### config.mk
export PLATFORM = ihp-sg13g2
export DESIGN_NAME = noc_xbar_pipe
export DESIGN_NICKNAME = d
export VERILOG_FILES = /design/src/rtl/noc_xbar_pipe_pkg.sv /design/src/rtl/xbar_out_lane.sv /design/src/rtl/noc_xbar_pipe.sv
export SDC_FILE = /design/constraint.sdc
export NUM_CORES = 1
export LEC_CHECK = 0
export ABC_AREA = 1
export BUFFER_PORTS_ARGS = -buffer_cell sg13g2_buf_2
export CAP_MARGIN = 20
export CORE_MARGIN = 17
export CORE_UTILIZATION = 49
export CTS_BUF_LIST = sg13g2_buf_8 sg13g2_buf_16
export CTS_CLUSTER_SIZE = 4
export DETAILED_ROUTE_END_ITERATION = 16
export PLACE_DENSITY = 0.86
export RECOVER_POWER = 100
export SLEW_MARGIN = 15
export SYNTH_ARGS = -nofsm -noshare
export SYNTH_HDL_FRONTEND = slang
export SYNTH_SLANG_ARGS = --single-unit
### constraint.sdc
create_clock -name clk -period 1.6 [get_ports clk]
set_input_delay 0.16 -clock clk [delete_from_list [all_inputs] [get_ports clk]]
set_output_delay 0.16 -clock clk [all_outputs]
set_load 0.05 [all_outputs]
### src/rtl/noc_xbar_pipe_pkg.sv
// Shared constants for the NoC crossbar: port indices, lane FSM encoding
// and the default flit width.
package noc_xbar_pipe_pkg;

  localparam int unsigned N_PORT = 0;
  localparam int unsigned E_PORT = 1;
  localparam int unsigned S_PORT = 2;
  localparam int unsigned W_PORT = 3;
  localparam int unsigned L_PORT = 4;

  localparam int unsigned DATA_WIDTH = 32;

  typedef enum logic [0:0] {
    IDLE   = 1'b0,
    LOCKED = 1'b1
  } lane_state_e;

endpackage

### src/rtl/xbar_out_lane.sv
// One crossbar output lane: packet lock FSM, source register, P:1 mux and
// output register. XBAR_UTURN_EN allows an input to be routed to its own lane.
module xbar_out_lane
  import noc_xbar_pipe_pkg::*;
#(
  parameter int unsigned P    = 5,
  parameter int unsigned DW   = DATA_WIDTH,
  parameter int unsigned LANE = 0,
  localparam int unsigned IW  = $clog2(P)
) (
  input  logic            clk,
  input  logic            rst,
  input  logic [P*DW-1:0] in_data,
  input  logic [P-1:0]    in_valid,
  input  logic [P-1:0]    in_tail,
  input  logic [P-1:0]    sel,
  input  logic            out_ready,
  input  logic            win,
  output logic            req,
  output logic            illegal,
  output logic [IW-1:0]   req_idx,
  output logic [DW-1:0]   out_data,
  output logic            out_valid,
  output logic            out_tail
);

  lane_state_e   state;
  logic [IW-1:0] src;
  logic [IW-1:0] idle_idx;
  logic [P-1:0]  leg_mask;
  logic          grant_legal;
  logic          src_ok;
  logic          can_load;
  logic [DW-1:0] mux_data;
  logic          mux_tail;

  // Constant mask: without U-turns the own-index mux leg folds away.
`ifdef XBAR_UTURN_EN
  assign leg_mask = '1;
`else
  assign leg_mask = ~(P'(1) << LANE);
`endif

  always_comb begin
    idle_idx = '0;
    for (int unsigned i = 0; i < P; i++) begin
      if (sel[i]) idle_idx = IW'(i);
    end
  end

  assign grant_legal = $onehot(sel) && ((sel & ~leg_mask) == '0);
  assign illegal     = (state == IDLE) && (sel != '0) && !grant_legal;
  assign req_idx     = (state == LOCKED) ? src : idle_idx;
  assign src_ok      = (state == LOCKED) || grant_legal;
  assign can_load    = !out_valid || out_ready;
  assign req         = rst && can_load && src_ok && in_valid[req_idx];

  always_comb begin
    mux_data = '0;
    mux_tail = 1'b0;
    for (int unsigned i = 0; i < P; i++) begin
      if (leg_mask[i] && (req_idx == IW'(i))) begin
        mux_data = in_data[i*DW +: DW];
        mux_tail = in_tail[i];
      end
    end
  end

  always_ff @(posedge clk) begin
    if (!rst) begin
      state     <= IDLE;
      src       <= '0;
      out_data  <= '0;
      out_valid <= 1'b0;
      out_tail  <= 1'b0;
    end else if (req && win) begin
      out_data  <= mux_data;
      out_tail  <= mux_tail;
      out_valid <= 1'b1;
      if (mux_tail) begin
        state <= IDLE;
      end else begin
        state <= LOCKED;
        src   <= req_idx;
      end
    end else if (can_load) begin
      out_valid <= 1'b0;
    end
  end

endmodule

### src/rtl/noc_xbar_pipe.sv
// P x P router crossbar with registered outputs and packet path locking.
// Top level: lane instances, input contention, in_ready OR-tree, sel_err.
module noc_xbar_pipe
  import noc_xbar_pipe_pkg::*;
#(
  parameter int unsigned P  = 5,
  parameter int unsigned DW = DATA_WIDTH
) (
  input  logic            clk,
  input  logic            rst,
  input  logic [P*DW-1:0] in_data,
  input  logic [P-1:0]    in_valid,
  input  logic [P-1:0]    in_tail,
  output logic [P-1:0]    in_ready,
  input  logic [P*P-1:0]  sel_in,
  output logic [P*DW-1:0] out_data,
  output logic [P-1:0]    out_valid,
  output logic [P-1:0]    out_tail,
  input  logic [P-1:0]    out_ready,
  output logic            sel_err
);

  localparam int unsigned IW = $clog2(P);

  logic [P-1:0]    req;
  logic [P-1:0]    win;
  logic [P-1:0]    illegal;
  logic [P*IW-1:0] req_idx;

  for (genvar o = 0; o < P; o++) begin : g_lane
    xbar_out_lane #(
      .P    (P),
      .DW   (DW),
      .LANE (o)
    ) u_lane (
      .clk       (clk),
      .rst       (rst),
      .in_data   (in_data),
      .in_valid  (in_valid),
      .in_tail   (in_tail),
      .sel       (sel_in[o*P +: P]),
      .out_ready (out_ready[o]),
      .win       (win[o]),
      .req       (req[o]),
      .illegal   (illegal[o]),
      .req_idx   (req_idx[o*IW +: IW]),
      .out_data  (out_data[o*DW +: DW]),
      .out_valid (out_valid[o]),
      .out_tail  (out_tail[o])
    );
  end

  // A lane loses if any lower-index lane requests the same input.
  always_comb begin
    win = req;
    for (int unsigned o = 1; o < P; o++) begin
      for (int unsigned k = 0; k < o; k++) begin
        if (req[k] && (req_idx[k*IW +: IW] == req_idx[o*IW +: IW])) win[o] = 1'b0;
      end
    end
  end

  always_comb begin
    in_ready = '0;
    for (int unsigned o = 0; o < P; o++) begin
      for (int unsigned i = 0; i < P; i++) begin
        if (win[o] && (req_idx[o*IW +: IW] == IW'(i))) in_ready[i] = 1'b1;
      end
    end
  end

  always_ff @(posedge clk) begin
    if (!rst) begin
      sel_err <= 1'b0;
    end else if (|illegal) begin
      sel_err <= 1'b1;
    end
  end

endmodule

### After elaboration in Yosys (flattened, before gate mapping)

Index checks and enable logic that the tools add are counted.

| cells by class | value |
|---|---|
| $add $sub $neg | 20 |
| $lt $le $gt $ge | 5 |
| equal/unequal tests | 35 |
| muxes and demuxes | 125 |
| bitwise gates (word level) | 10 |
| reductions and logical operators | 115 |

Operator list:

| operator | number |
|---|---|
| $mux W32 | 20 |
| $mux W1 | 80 |
| $logic_and A1 B1 Y1 | 69 |
| $mux W3 | 20 |
| $eq A3 B1 Y1 const B | 10 |
| $eq A3 B2 Y1 const B | 10 |
| $eq A3 B3 Y1 | 10 |
| $logic_not A5 Y1 | 5 |
| $reduce_bool A5 Y1 | 5 |
| $add A1 B1 Y2 | 10 |
| $lt A3 B4 Y1 const B | 5 |
| $add A3 B1 Y3 | 5 |
| $add A3 B3 Y3 | 5 |
| $bmux W1 S3 | 5 |
| $eq A3 B3 Y1 const B | 5 |
| $logic_not A3 Y1 | 5 |
| $logic_not A1 Y1 | 10 |
| $logic_or A1 B1 Y1 | 10 |
| $not A1 Y1 | 10 |
| $reduce_and A2 Y1 | 5 |
| $reduce_bool A2 Y1 | 5 |
| $reduce_or A5 Y1 | 1 |

| storage, ports and cells | value |
|---|---|
| register bits | 191 |
| output and inout port bits | 176 |
| logic and storage cells | 336 |

### Logic depth before layout (Yosys ltp)

Gate-level depths: netlist of run 1.

| logic depth | value |
|---|---|
| word-level depth | 15 |
| depth in mapped cells | 23 |
| mapped depth without buffers | 18 |

### By module

From an unflattened synthesis of run 1, not the netlist that was laid out.

| unflattened totals | value |
|---|---|
| cell total of the unflattened synthesis | 1879 |
| area total of the unflattened synthesis | 25023.1 µm² |

Modules (own cells, without submodules):

| module | times used | cells each | area each (µm²) |
|---|---|---|---|
| xbar_out_lane at g_lane[3].u_lane | 1 | 346 | 4829.3 |
| xbar_out_lane at g_lane[2].u_lane | 1 | 367 | 4764.1 |
| xbar_out_lane at g_lane[4].u_lane | 1 | 330 | 4756.8 |
| xbar_out_lane at g_lane[1].u_lane | 1 | 334 | 4504.6 |
| xbar_out_lane at g_lane[0].u_lane | 1 | 336 | 4421.1 |
| noc_xbar_pipe | 1 | 166 | 1747.3 |

### Worst setup path after synthesis of run 1

Ideal clock, no wire load.

| timing path | value |
|---|---|
| path kind | reg2out |
| start | reg g_lane[0].u_lane.state |
| end | out in_ready[2] |
| arrival | 1787 ps |
| required time | 1440 ps |
| setup slack | -347 ps |
| stages on the path, launching flop included | 22 |
| path buffers | 5 |
| cells stage by stage | dfrbpq_1 -> buf_8 -> nor2_2 -> inv_2 -> o21ai_1 -> buf_8 -> inv_8 -> nor3_1 -> nor2_2 -> nand2_2 -> nand2_2 -> nand2_2 -> nand2_2 -> buf_8 -> nor2_2 -> nor2b_2 -> nand2_2 -> buf_8 -> buf_8 -> nor2_1 -> nor2_1 -> nand3_1 |

| on the way | value |
|---|---|
| longest elaborated chain between the ends | 11 |

RTL lines:

| what | RTL line | source |
|---|---|---|
| start: declaration | xbar_out_lane.sv:27 | `lane_state_e state;` |
| start signal: assignment | xbar_out_lane.sv:71 | `state <= IDLE;` |
| start signal: assignment | xbar_out_lane.sv:81 | `state <= IDLE;` |
| start signal: assignment | xbar_out_lane.sv:83 | `state <= LOCKED;` |
| $mux W3 | xbar_out_lane.sv:53 | `assign req_idx = (state == LOCKED) ? src : idle_idx;` |
| $bmux W1 S3 | xbar_out_lane.sv:56 | `assign req = rst && can_load && src_ok && in_valid[req_idx];` |
| $mux W1 (implied by the code) | xbar_out_lane.sv:56 |  |
| $logic_and A1 B1 Y1 | xbar_out_lane.sv:56 |  |
| $logic_and A1 B1 Y1 | noc_xbar_pipe.sv:58 | `if (req[k] && (req_idx[k*IW +: IW] == req_idx[o*IW +: IW])) win[o] = 1'b0;` |
| $mux W1 | noc_xbar_pipe.sv:58 |  |
| $logic_and A1 B1 Y1 / $mux W1 (equally long branches) | noc_xbar_pipe.sv:67, noc_xbar_pipe.sv:58 |  |
| $mux W1, or another cell as far along (2 in a row) | noc_xbar_pipe.sv:67 | `if (win[o] && (req_idx[o*IW +: IW] == IW'(i))) in_ready[i] = 1'b1;` |
| $mux W1 / $logic_and A1 B1 Y1 (equally long branches) | noc_xbar_pipe.sv:67 |  |
| $mux W1 (*) | noc_xbar_pipe.sv:67 |  |
| end: declaration | noc_xbar_pipe.sv:14 | `output logic [P-1:0] in_ready,` |

Mark *: on every way between the ends. The rest lies on a longest branch, timed or not. The select of a mux whose other input is x is not followed.

### Final worst setup path of run 1

| timing path | value |
|---|---|
| start | reg g_lane[2].u_lane.state |
| end | out in_ready[2] |

| on the way | value |
|---|---|
| longest elaborated chain between the ends | 10 |

RTL lines:

| what | RTL line |
|---|---|
| start: declaration | xbar_out_lane.sv:27 |
| start signal: assignment | xbar_out_lane.sv:71 |
| start signal: assignment | xbar_out_lane.sv:81 |
| start signal: assignment | xbar_out_lane.sv:83 |
| $mux W3 | xbar_out_lane.sv:53 |
| $bmux W1 S3 | xbar_out_lane.sv:56 |
| $mux W1 (implied by the code) | xbar_out_lane.sv:56 |
| $logic_and A1 B1 Y1 | xbar_out_lane.sv:56 |
| $mux W1 (2 in a row) | noc_xbar_pipe.sv:58 |
| $logic_and A1 B1 Y1 | noc_xbar_pipe.sv:67 |
| $mux W1 (2 in a row) | noc_xbar_pipe.sv:67 |
| $mux W1 (*) | noc_xbar_pipe.sv:67 |

Marked as above.

==> flow_summary.ini, run 1 <==
[status]
status = complete, but fails checks
failed_checks = max-fanout violations, negative setup slack

[floorplanning]
start_util_pct = 50.0
die_w_um = 249
ioPinCount = 378
num_rows = 56
die_h_um = 249
nWellTaps = 0
core_um2 = 45400
die_area_um2 = 62100

[clock_network]
clkTransAtPathRegs_ps = 30
cts_tree = built
cts_made_buffers = 49
worstSkewPairLatency_ps = 380
cts_buffer_depth = 3
clock-sinks = 191
cts_root_buf = buf_8
htree_levels = 5

[setup_path]
worst_setup_path_start_kind = register
required_ps = 1440
cp.arrival_ps = 2230
endpoint_kind = output pin
cp_max_fo = 5
crit_type = reg -> out

[timing]
fin_tns_setup_ps = -60980
skew_ps = 10.1
slew_violations = 0
tightest_slew_ps = 421
holdWs_ps = 107
min_period_over_period_pct = 149
rsz0062_at_grt = yes
setup_violations = 194
fin_crit_ps = 2390
maxSlewHeadroom_pct = 83.2
fmax_mhz = 419
finalHoldViolations = 0
fin_ws_ps = -786
fanout_violations = 1

[global_route]
grt-ovfl-total = 0
grt_max_degree = 17
grt_usage_pct = 17.0
grt_pass1_vias = 16000
grt_pass1_wl_um = 122000
antenna_found_initial = 0

[power_and_ir_drop]
p_clk_share_pct = 34.9
static-leakage-power_nw = 1020
total_power_mw = 13.1
p_seq_share_pct = 50.0
powerDensity_nw_per_um2 = 385
p_int_mw = 10.3
swShare_pct = 21.5
worst_ir_drop_vdd_mv = 10.1
p_comb_share_pct = 15.1
p_switching_mw = 2.83

[drt]
wl_um = 90200
via_count = 17700
ant_nets = 0
viasPerCell = 7.00
drt-initial-drc-count = 2416
avgRoutedWirePerCell_um = 35.7
drc = 0
drtPass1Iterations = 6

[layout]
antenna_cells = 0
layout.nets = 2728
design_area_um2 = 34100
final_cell_mix = 396 x buf_1, 329 x a22oi_1, 277 x buf_2
mostFrequentLayoutCell = buf_1
drive_gt1_share_pct = 26.3
areaGrowthSynthToFinish_pct = 50.4
fillCellCount = 1904

[min_path]
hold_class = in -> reg

[synthesis]
synth_top_area_cell = dfrbpq_1
synth-seq-cells = 191
post_synth_instance_area_um2 = 22700
yosys_most_used_dff = dfrbpq_1
synth_warnings = 1
avgSynthCellArea_um2 = 13.9
ys_top_cells_by_area = dfrbpq_1 41%, a22oi_1 16%, a21oi_1 7.8%
synth_top_area_share_pct = 41.2
synth_cells = 1630
synth_cell_types = 33
ys_seq_area_share_pct = 41.2

[placed_design]
portBuffers = 377
gp_congestion = 0.640
place_hpwl_um = 63400
place_area_um2 = 30000

[flow_run]
drv_cap = 0
flip-flops by register name, indices dropped and copies added, names as in the netlist:
signal and cells:
g_lane.u_lane.out_data 160, g_lane.u_lane.out_tail 5, g_lane.u_lane.out_valid 5, g_lane.u_lane.src 15
g_lane.u_lane.state 5, sel_err 1
synthesized netlist by cell type (all sizes together) (2+ instances only):
cell / number
nand4: 2
nand3: 92
nor2b: 113
buf: 173
nor3: 40
a21o: 3
inv: 61
xor2: 14
a22oi: 329
nand2: 129
o21ai: 95
nor2: 156
nand2b: 9
dfrbpq: 191
a21oi: 197
and2: 5
a221oi: 3
xnor2: 12
nor4: 2
cell type report:
cell class	count	area, um2	area share [%]
repair buffers	828	9550	28.0
clock buffers	49	1500	4.40
tie cells	191	1390	4.06
flip-flops and latches	191	9360	27.4
inverters	61	368	1.08
clock inverters	1	5.44	0.0159
multi-input cells	1204	12000	35.1
power groups by stage:
stage                     Clock (mW)  Combinational [mW]  Sequential [mW]
after global placement             0                1.59             6.62
after floorplan                    0               0.769             6.69
after CTS                       4.54                1.76             6.56
after detailed placement           0                1.65             6.62
final                           4.59                1.99             6.57
after global routing            4.76                2.07             6.57
critical path: stages, from the launching register on:
cell      delay, ps
dfrbpq_1        210
buf_2           120
nand2_1         110
nand2_2         110
buf_2           150
xnor2_1         120
nand4_1         150
nor2_2           90
nor2b_2          50
buf_2            90
nand2_2          60
buf_8           100
buf_8            70
nor2_2           30
nor2_2           60
nand3_1         180
buf_8           150
what timing repair did:
item | 4_1_cts | 5_1_grt
endpoints found under the hold margin | 5 | 0
setup buffers | 80 | 22
pin swaps | 48 | 26
resized for setup | 153 | 176
setup endpoints to repair | 192 | 194
hold buffers | 5 | 0
layer usage:
layer   vias up  routed length (um)  global-route usage, %
Metal1     7615                   -                      -
Metal2     8020               38200                   41.0
Metal3     1881               36600                   26.0
Metal4      170               14500                   3.01
Metal5        -                 781                      0
path summary, 6_finish.rpt:
kind / slack [ps] / depth (start not counted) / end / startpoint
setup / recovery: -790 / 16 / in_ready[2] / g_lane[2].u_lane.state$_SDFFE_PN0P_
hold reg to reg: 300 / 2 / g_lane[3].u_lane.src[0]$_SDFFE_PN0P_ / g_lane[3].u_lane.src[0]$_SDFFE_PN0P_
hold / removal: 110 / 5 / g_lane[0].u_lane.out_data[27]$_SDFFE_PN0P_ / in_data[123]
setup reg to reg: -770 / 23 / g_lane[2].u_lane.out_tail$_SDFFE_PN0P_ / g_lane[2].u_lane.state$_SDFFE_PN0P_
logic make-up (layout without fill, tap and decap cells):
group                  after synthesis  after routing  share of synthesized area, %
flip-flops                         191            191                          41.2
AND/OR/NAND/NOR                    551            551                          20.3
AO/OA/AOI/OAI                      627            627                          27.8
XOR/XNOR                            26             26                          1.66
other                                1            191                        0.0320
buffers and inverters              234            939                          8.99
per-stage QoR:
stage	utilization, %	setup slack, ps	std cells
after global placement	66.1	-284	2394
after detailed placement	66.1	-337	2394
after CTS	73.0	-556	2511
final	75.2	-786	2525
after global routing	75.2	-888	2525
after floorplan	-	-304	1820
Power figures use the tool's default switching activity.
==> inputs of run 2 (changes only) <==
Settings changed: RECOVER_POWER 100 to 25.
==> run 2 against run 1 <==
The run still ends with max-fanout violations, negative setup slack unresolved. Global-route usage did not move. Sequential power is essentially flat. Clock power hardly changed. Highest routed layer unchanged.
==> flow_summary.ini, run 2 (same netlist as run 1, synthesis figures left out) <==
[setup_path]
crit_type = reg -> out
worst_setup_path_start_kind = register
cp_max_fo = 4
cp.arrival_ps = 2230
cpMostUsedCell = nand2_2
worstPathCellList = buf_1, nand2_1, inv_1, a21oi_2, nand2_2, nor2_2, nand2_2, nand2_2, buf_2, nand3_1, nand2_2, buf_2, inv_1, nand2_1, nand2b_1, a21oi_2, nand2_2, buf_8
endpoint_kind = output pin
cp_slowest_stage_delay_ps = 200
required_ps = 1440
cpMaxStageDelayCell = dfrbpq_2

[floorplanning]
die_h_um = 249
ioPinCount = 378
die_area_um2 = 62100
nWellTaps = 0
start_util_pct = 50.0
num_rows = 56
core_um2 = 45400
die_w_um = 249

[layout]
largest_reg_flops = 160
top_regs = g_lane.u_lane.out_data x160, g_lane.u_lane.src x15
layout.nets = 2728
regMostFlops = g_lane.u_lane.out_data
design_area_um2 = 34400
areaGrowthSynthToFinish_pct = 51.5
final_cell_mix = 405 x buf_2, 329 x a22oi_1, 268 x buf_1
drive_gt1_share_pct = 31.4
final_util_pct = 75.7
instances_no_fill = 2525
antenna_cells = 0
mostFrequentLayoutCell = buf_2

[clock_network]
htree_levels = 5
worstSkewPairLatency_ps = 380
clkTransAtPathRegs_ps = 40
cts_made_buffers = 49
cts_root_buf = buf_8
cts_buffer_depth = 3
clock-sinks = 191
cts_tree = built

[timing]
rsz0062_at_grt = yes
fin_crit_ps = 2390
min_period_over_period_pct = 149
holdWs_ps = 104
fmax_mhz = 419
skew_ps = 11.5
tightest_slew_ps = 411
finalHoldViolations = 0
slew_violations = 0
fanout_violations = 1
fin_ws_ps = -789
setup_violations = 194
maxSlewHeadroom_pct = 83.6

[drt]
avgRoutedWirePerCell_um = 35.8
via_count = 17800
drtPass1Iterations = 6
drt-initial-drc-count = 2262
ant_nets = 0
wl_um = 90300
drc = 0
viasPerCell = 7.04

[flow_run]
drv_cap = 0

[global_route]
grt_max_degree = 17
grt_pass1_wl_um = 122000
grt_pass1_vias = 16000
grt_usage_pct = 17.0
antenna_found_initial = 0
grt-ovfl-total = 0

[min_path]
hold_class = in -> reg

[status]
failed_checks = max-fanout violations, negative setup slack
status = complete, but fails checks

[placed_design]
place_area_um2 = 30000
gp_congestion = 0.640
portBuffers = 377
place_hpwl_um = 63400
dp_cells = 2394
pre_cts_ws_ps = -337

[power_and_ir_drop]
powerDensity_nw_per_um2 = 383
worst_ir_drop_vdd_mv = 10.2
static-leakage-power_nw = 1030
==> run 2: changes by cell type in the layout (fill, tap and decap cells not counted) <==
| cell | delta |
|---|---|
| buf_1 | -128 |
| buf_2 | +128 |
==> run 2: power by group <==
part	internal, mW	switching [mW]	total, mW
Combinational	0.805	1.19	2.00
Clock	2.97	1.62	4.60
Sequential	6.54	0.0256	6.57
==> run 2: final timing paths <==
check	from	to	slack, ps	depth (start not counted)
min	in_data[123]	g_lane[0].u_lane.out_data[27]$_SDFFE_PN0P_	100	5
max	g_lane[0].u_lane.state$_SDFFE_PN0P_	in_ready[0]	-790	18
max reg2reg	g_lane[2].u_lane.state$_SDFFE_PN0P_	g_lane[2].u_lane.out_tail$_SDFFE_PN0P_	-770	23
min reg2reg	g_lane[3].u_lane.src[0]$_SDFFE_PN0P_	g_lane[3].u_lane.src[0]$_SDFFE_PN0P_	300	2
==> run 2: cell type report <==
cell class / count / area [um2]
fillers: 1832 / 11000
clock inverters: 1 / 5.44
flip-flops and latches: 191 / 9360
clock buffers: 49 / 1500
repair buffers: 828 / 9780
multi-input cells: 1204 / 12000
tie cells: 191 / 1390
inverters: 61 / 368
==> run 2: metrics by stage <==
stage                     setup TNS, ps  power [mW]
after floorplan                   -1140        7.46
after global placement           -29050        8.21
after detailed placement         -41680        8.27
after CTS                        -32710        12.9
after global routing             -83310        13.4
final                            -62870        13.2
==> run 2: metal layers <==
metal | global-route usage [%] | wire length [um] | part of all wire (%)
Metal3 | 26.0 | 36600 | 41
Metal5 | 0 | 793 | 0.88
Metal2 | 41.0 | 38600 | 43
Metal4 | 3.01 | 14300 | 16
==> run 2: what timing repair did <==
action | CTS | global route
hold buffers | 5 | 0
gates resized for setup | 153 | 176
hold endpoints to repair | 5 | 0
setup buffers | 80 | 22
pin swaps | 48 | 26
setup endpoints to repair | 192 | 194
gates cloned | 0 | 0
==> run 2: worst max-delay path, delay by kind of cell (launching register included) <==
family,cells,cell delay (ps)
and+or+nand+nor,10,930
buffers and inverters,6,500
AOI/OAI and AO/OA,2,230
DFF,1,200
==> inputs of run 3 (changes only) <==
Settings changed: ABC_AREA 1 to not set, CORE_UTILIZATION 49 to 51, PLACE_DENSITY 0.86 to 0.88.
==> run 3 against run 2 <==
The run still ends with max-fanout violations, negative setup slack unresolved. Routed wire length up 15%. Cell area up 6.3%. Die area rose by 6.9%. Non-clock buffer count is 42 higher. Largest cell class unchanged.
==> flow_summary.ini, run 3 <==
[layout]
areaGrowthSynthToFinish_pct = 43.3
regMostFlops = g_lane.u_lane.out_data
top_regs = g_lane.u_lane.out_data x160, g_lane.u_lane.src x15
mostFrequentLayoutCell = buf_2
layout.nets = 2855
largest_reg_flops = 160
instances_no_fill = 2652
drive_gt1_share_pct = 27.2
final_cell_mix = 419 x buf_2, 310 x buf_1, 221 x nand2_1
antenna_cells = 0

[flow_run]
drv_cap = 0

[synthesis]
ys_seq_area_share_pct = 36.7
synth.most_common_cell = nand2_1
synth_cell_types = 34
synth_cells = 1772
yosys_most_used_dff = dfrbpq_1
synth_top_area_cell = dfrbpq_1
post_synth_instance_area_um2 = 25500
ys_top_cells_by_area = dfrbpq_1 37%, a22oi_1 8.8%, mux2_1 8.3%
synth-seq-cells = 191
synth_top_area_share_pct = 36.7
avgSynthCellArea_um2 = 14.4
synth_warnings = 1
synth_common_cells = 248 x nand2_1, 208 x a22oi_1, 203 x o21ai_1

[placed_design]
place_hpwl_um = 72200
portBuffers = 377
gp_congestion = 0.652
dp_cells = 2562

[power_and_ir_drop]
powerDensity_nw_per_um2 = 385
worst_ir_drop_vdd_mv = 13.6
static-leakage-power_nw = 1130

[drt]
viasPerCell = 7.40
drtPass1Iterations = 5
wl_metal3_um = 40700
wl_metal4_um = 19800
ant_nets = 0
routed.top_layer = Metal5
avgRoutedWirePerCell_um = 39.1
drc = 0
wl_um = 104000
via_count = 19600
drt-initial-drc-count = 2623
wl_metal2_um = 42000

[timing]
slew_violations = 0
setup_violations = 195
fin_ws_ps = -1060
tightest_slew_ps = 333
rsz0062_at_grt = yes
skew_ps = 24.2
maxSlewHeadroom_pct = 86.7
fanout_violations = 1
min_period_over_period_pct = 166
holdWs_ps = 47.2
fmax_mhz = 376
finalHoldViolations = 0
fin_crit_ps = 2660

[setup_path]
r2r_start = g_lane[0].u_lane.state$_SDFFE_PN0P_
crit_type = reg -> out
critical_path_buf_inv_count = 5
cpMaxStageDelayCell = nand4_1
cp_slowest_stage_delay_ps = 270
endpoint_kind = output pin
reg2reg_depth = 19
reg2reg_to = g_lane[1].u_lane.out_data[1]$_SDFFE_PN0P_
cpMostUsedCell = buf_8
cp_max_fo = 4
r2r_slack_ps = -710
critPathTopFamily = simple AND/OR/NAND/NOR gates
cp.arrival_ps = 2500
worst_setup_path_start_kind = register
required_ps = 1440
worstPathCellList = nor2_2, a221oi_1, buf_8, buf_1, buf_8, xnor2_1, nand3_1, nor3_2, buf_2, nor3_1, a22oi_1, nand4_1, buf_8

[min_path]
hold_depth = 4
hold_class = in -> reg
holdPathEnd = g_lane[2].u_lane.out_valid$_SDFFE_PN0P_
worstHoldStart = out_ready[2]

[floorplanning]
core_um2 = 48900
die_w_um = 258
nWellTaps = 0
start_util_pct = 52.2
ioPinCount = 378
num_rows = 58
die_h_um = 258
die_area_um2 = 66400

[status]
status = complete, but fails checks
failed_checks = max-fanout violations, negative setup slack

[clock_network]
clkTransAtPathRegs_ps = 30
cts_made_buffers = 49
worstSkewPairLatency_ps = 390
cts_buffer_depth = 3
htree_levels = 5
clock-sinks = 191
cts_root_buf = buf_8
cts_tree = built

[global_route]
grt-ovfl-total = 0
antenna_found_initial = 0
grt_usage_pct = 18.3
grt_pass1_vias = 17800
grt_pass1_wl_um = 138000
grt_max_degree = 17
==> run 3: kinds of logic after synthesis <==
family,after synthesis,share of synthesized area [%]
other cells,1,0.0284
mux,132,10.6
compound gates,603,23.9
simple gates,552,18.3
flops,191,36.7
xor+xnor,34,1.93
buf+inv,259,8.53
==> run 3: worst max path at each step <==
stage	startpoint	to	cells after the start
final	g_lane[0].u_lane.state$_SDFFE_PN0P_	in_ready[3]	13
after global routing	g_lane[0].u_lane.state$_SDFFE_PN0P_	in_ready[3]	13
after CTS	g_lane[0].u_lane.state$_SDFFE_PN0P_	in_ready[4]	12
after detailed placement	sel_in[2]	g_lane[4].u_lane.out_data[8]$_SDFFE_PN0P_	14
after global placement	sel_in[2]	g_lane[4].u_lane.out_data[6]$_SDFFE_PN0P_	14
after floorplan	sel_in[2]	in_ready[4]	15
==> run 3: power by group <==
part           switching (mW)  total (mW)  internal [mW]
sequential             0.0379        6.61           6.57
clock                    1.68        4.66           2.98
combinational            1.64        2.82           1.18
==> run 3: cell type report <==
cell class / instances / area [um2]
multi-input cells: 1321 / 14500
fillers: 1911 / 12400
repair buffers: 870 / 9610
flip-flops and latches: 191 / 9360
clock buffers: 49 / 1500
tie cells: 191 / 1390
inverters: 29 / 158
clock inverters: 1 / 5.44
==> run 3: layer usage <==
layer,global-route usage [%],up-vias
Metal5,0.172,-
Metal4,4.65,218
Metal3,26.8,2479
Metal2,43.9,8830
Metal1,-,8085
==> run 3: worst reg2reg max path: cells and delay by family, from the launching register on <==
kind,cells,stage delay [ps]
AND/OR/NAND/NOR,4,240
multiplexers,1,180
AO/OA/AOI/OAI,3,480
flip-flops,1,220
buffers and inverters,11,1060
==> run 3: repair_timing <==
action,4_1_cts,5_1_grt
endpoints found under the setup margin,195,195
endpoints found under the hold margin,1,0
setup buffers,28,15
hold buffers,1,0
pin swaps,31,52
gates resized for setup,181,136
==> run 3: stage by stage <==
stage	setup WS, ps	instance area [um2]	util [%]	power, mW	TNS [ps]
final	-1060	36600	74.7	14.1	-102380
after global routing	-1170	36600	74.7	14.3	-115960
after CTS	-872	35400	72.4	13.7	-83060
after detailed placement	-636	32600	66.6	9.00	-95900
after global placement	-529	32600	66.6	8.92	-83590
after floorplan	-428	27400	-	8.06	-30570
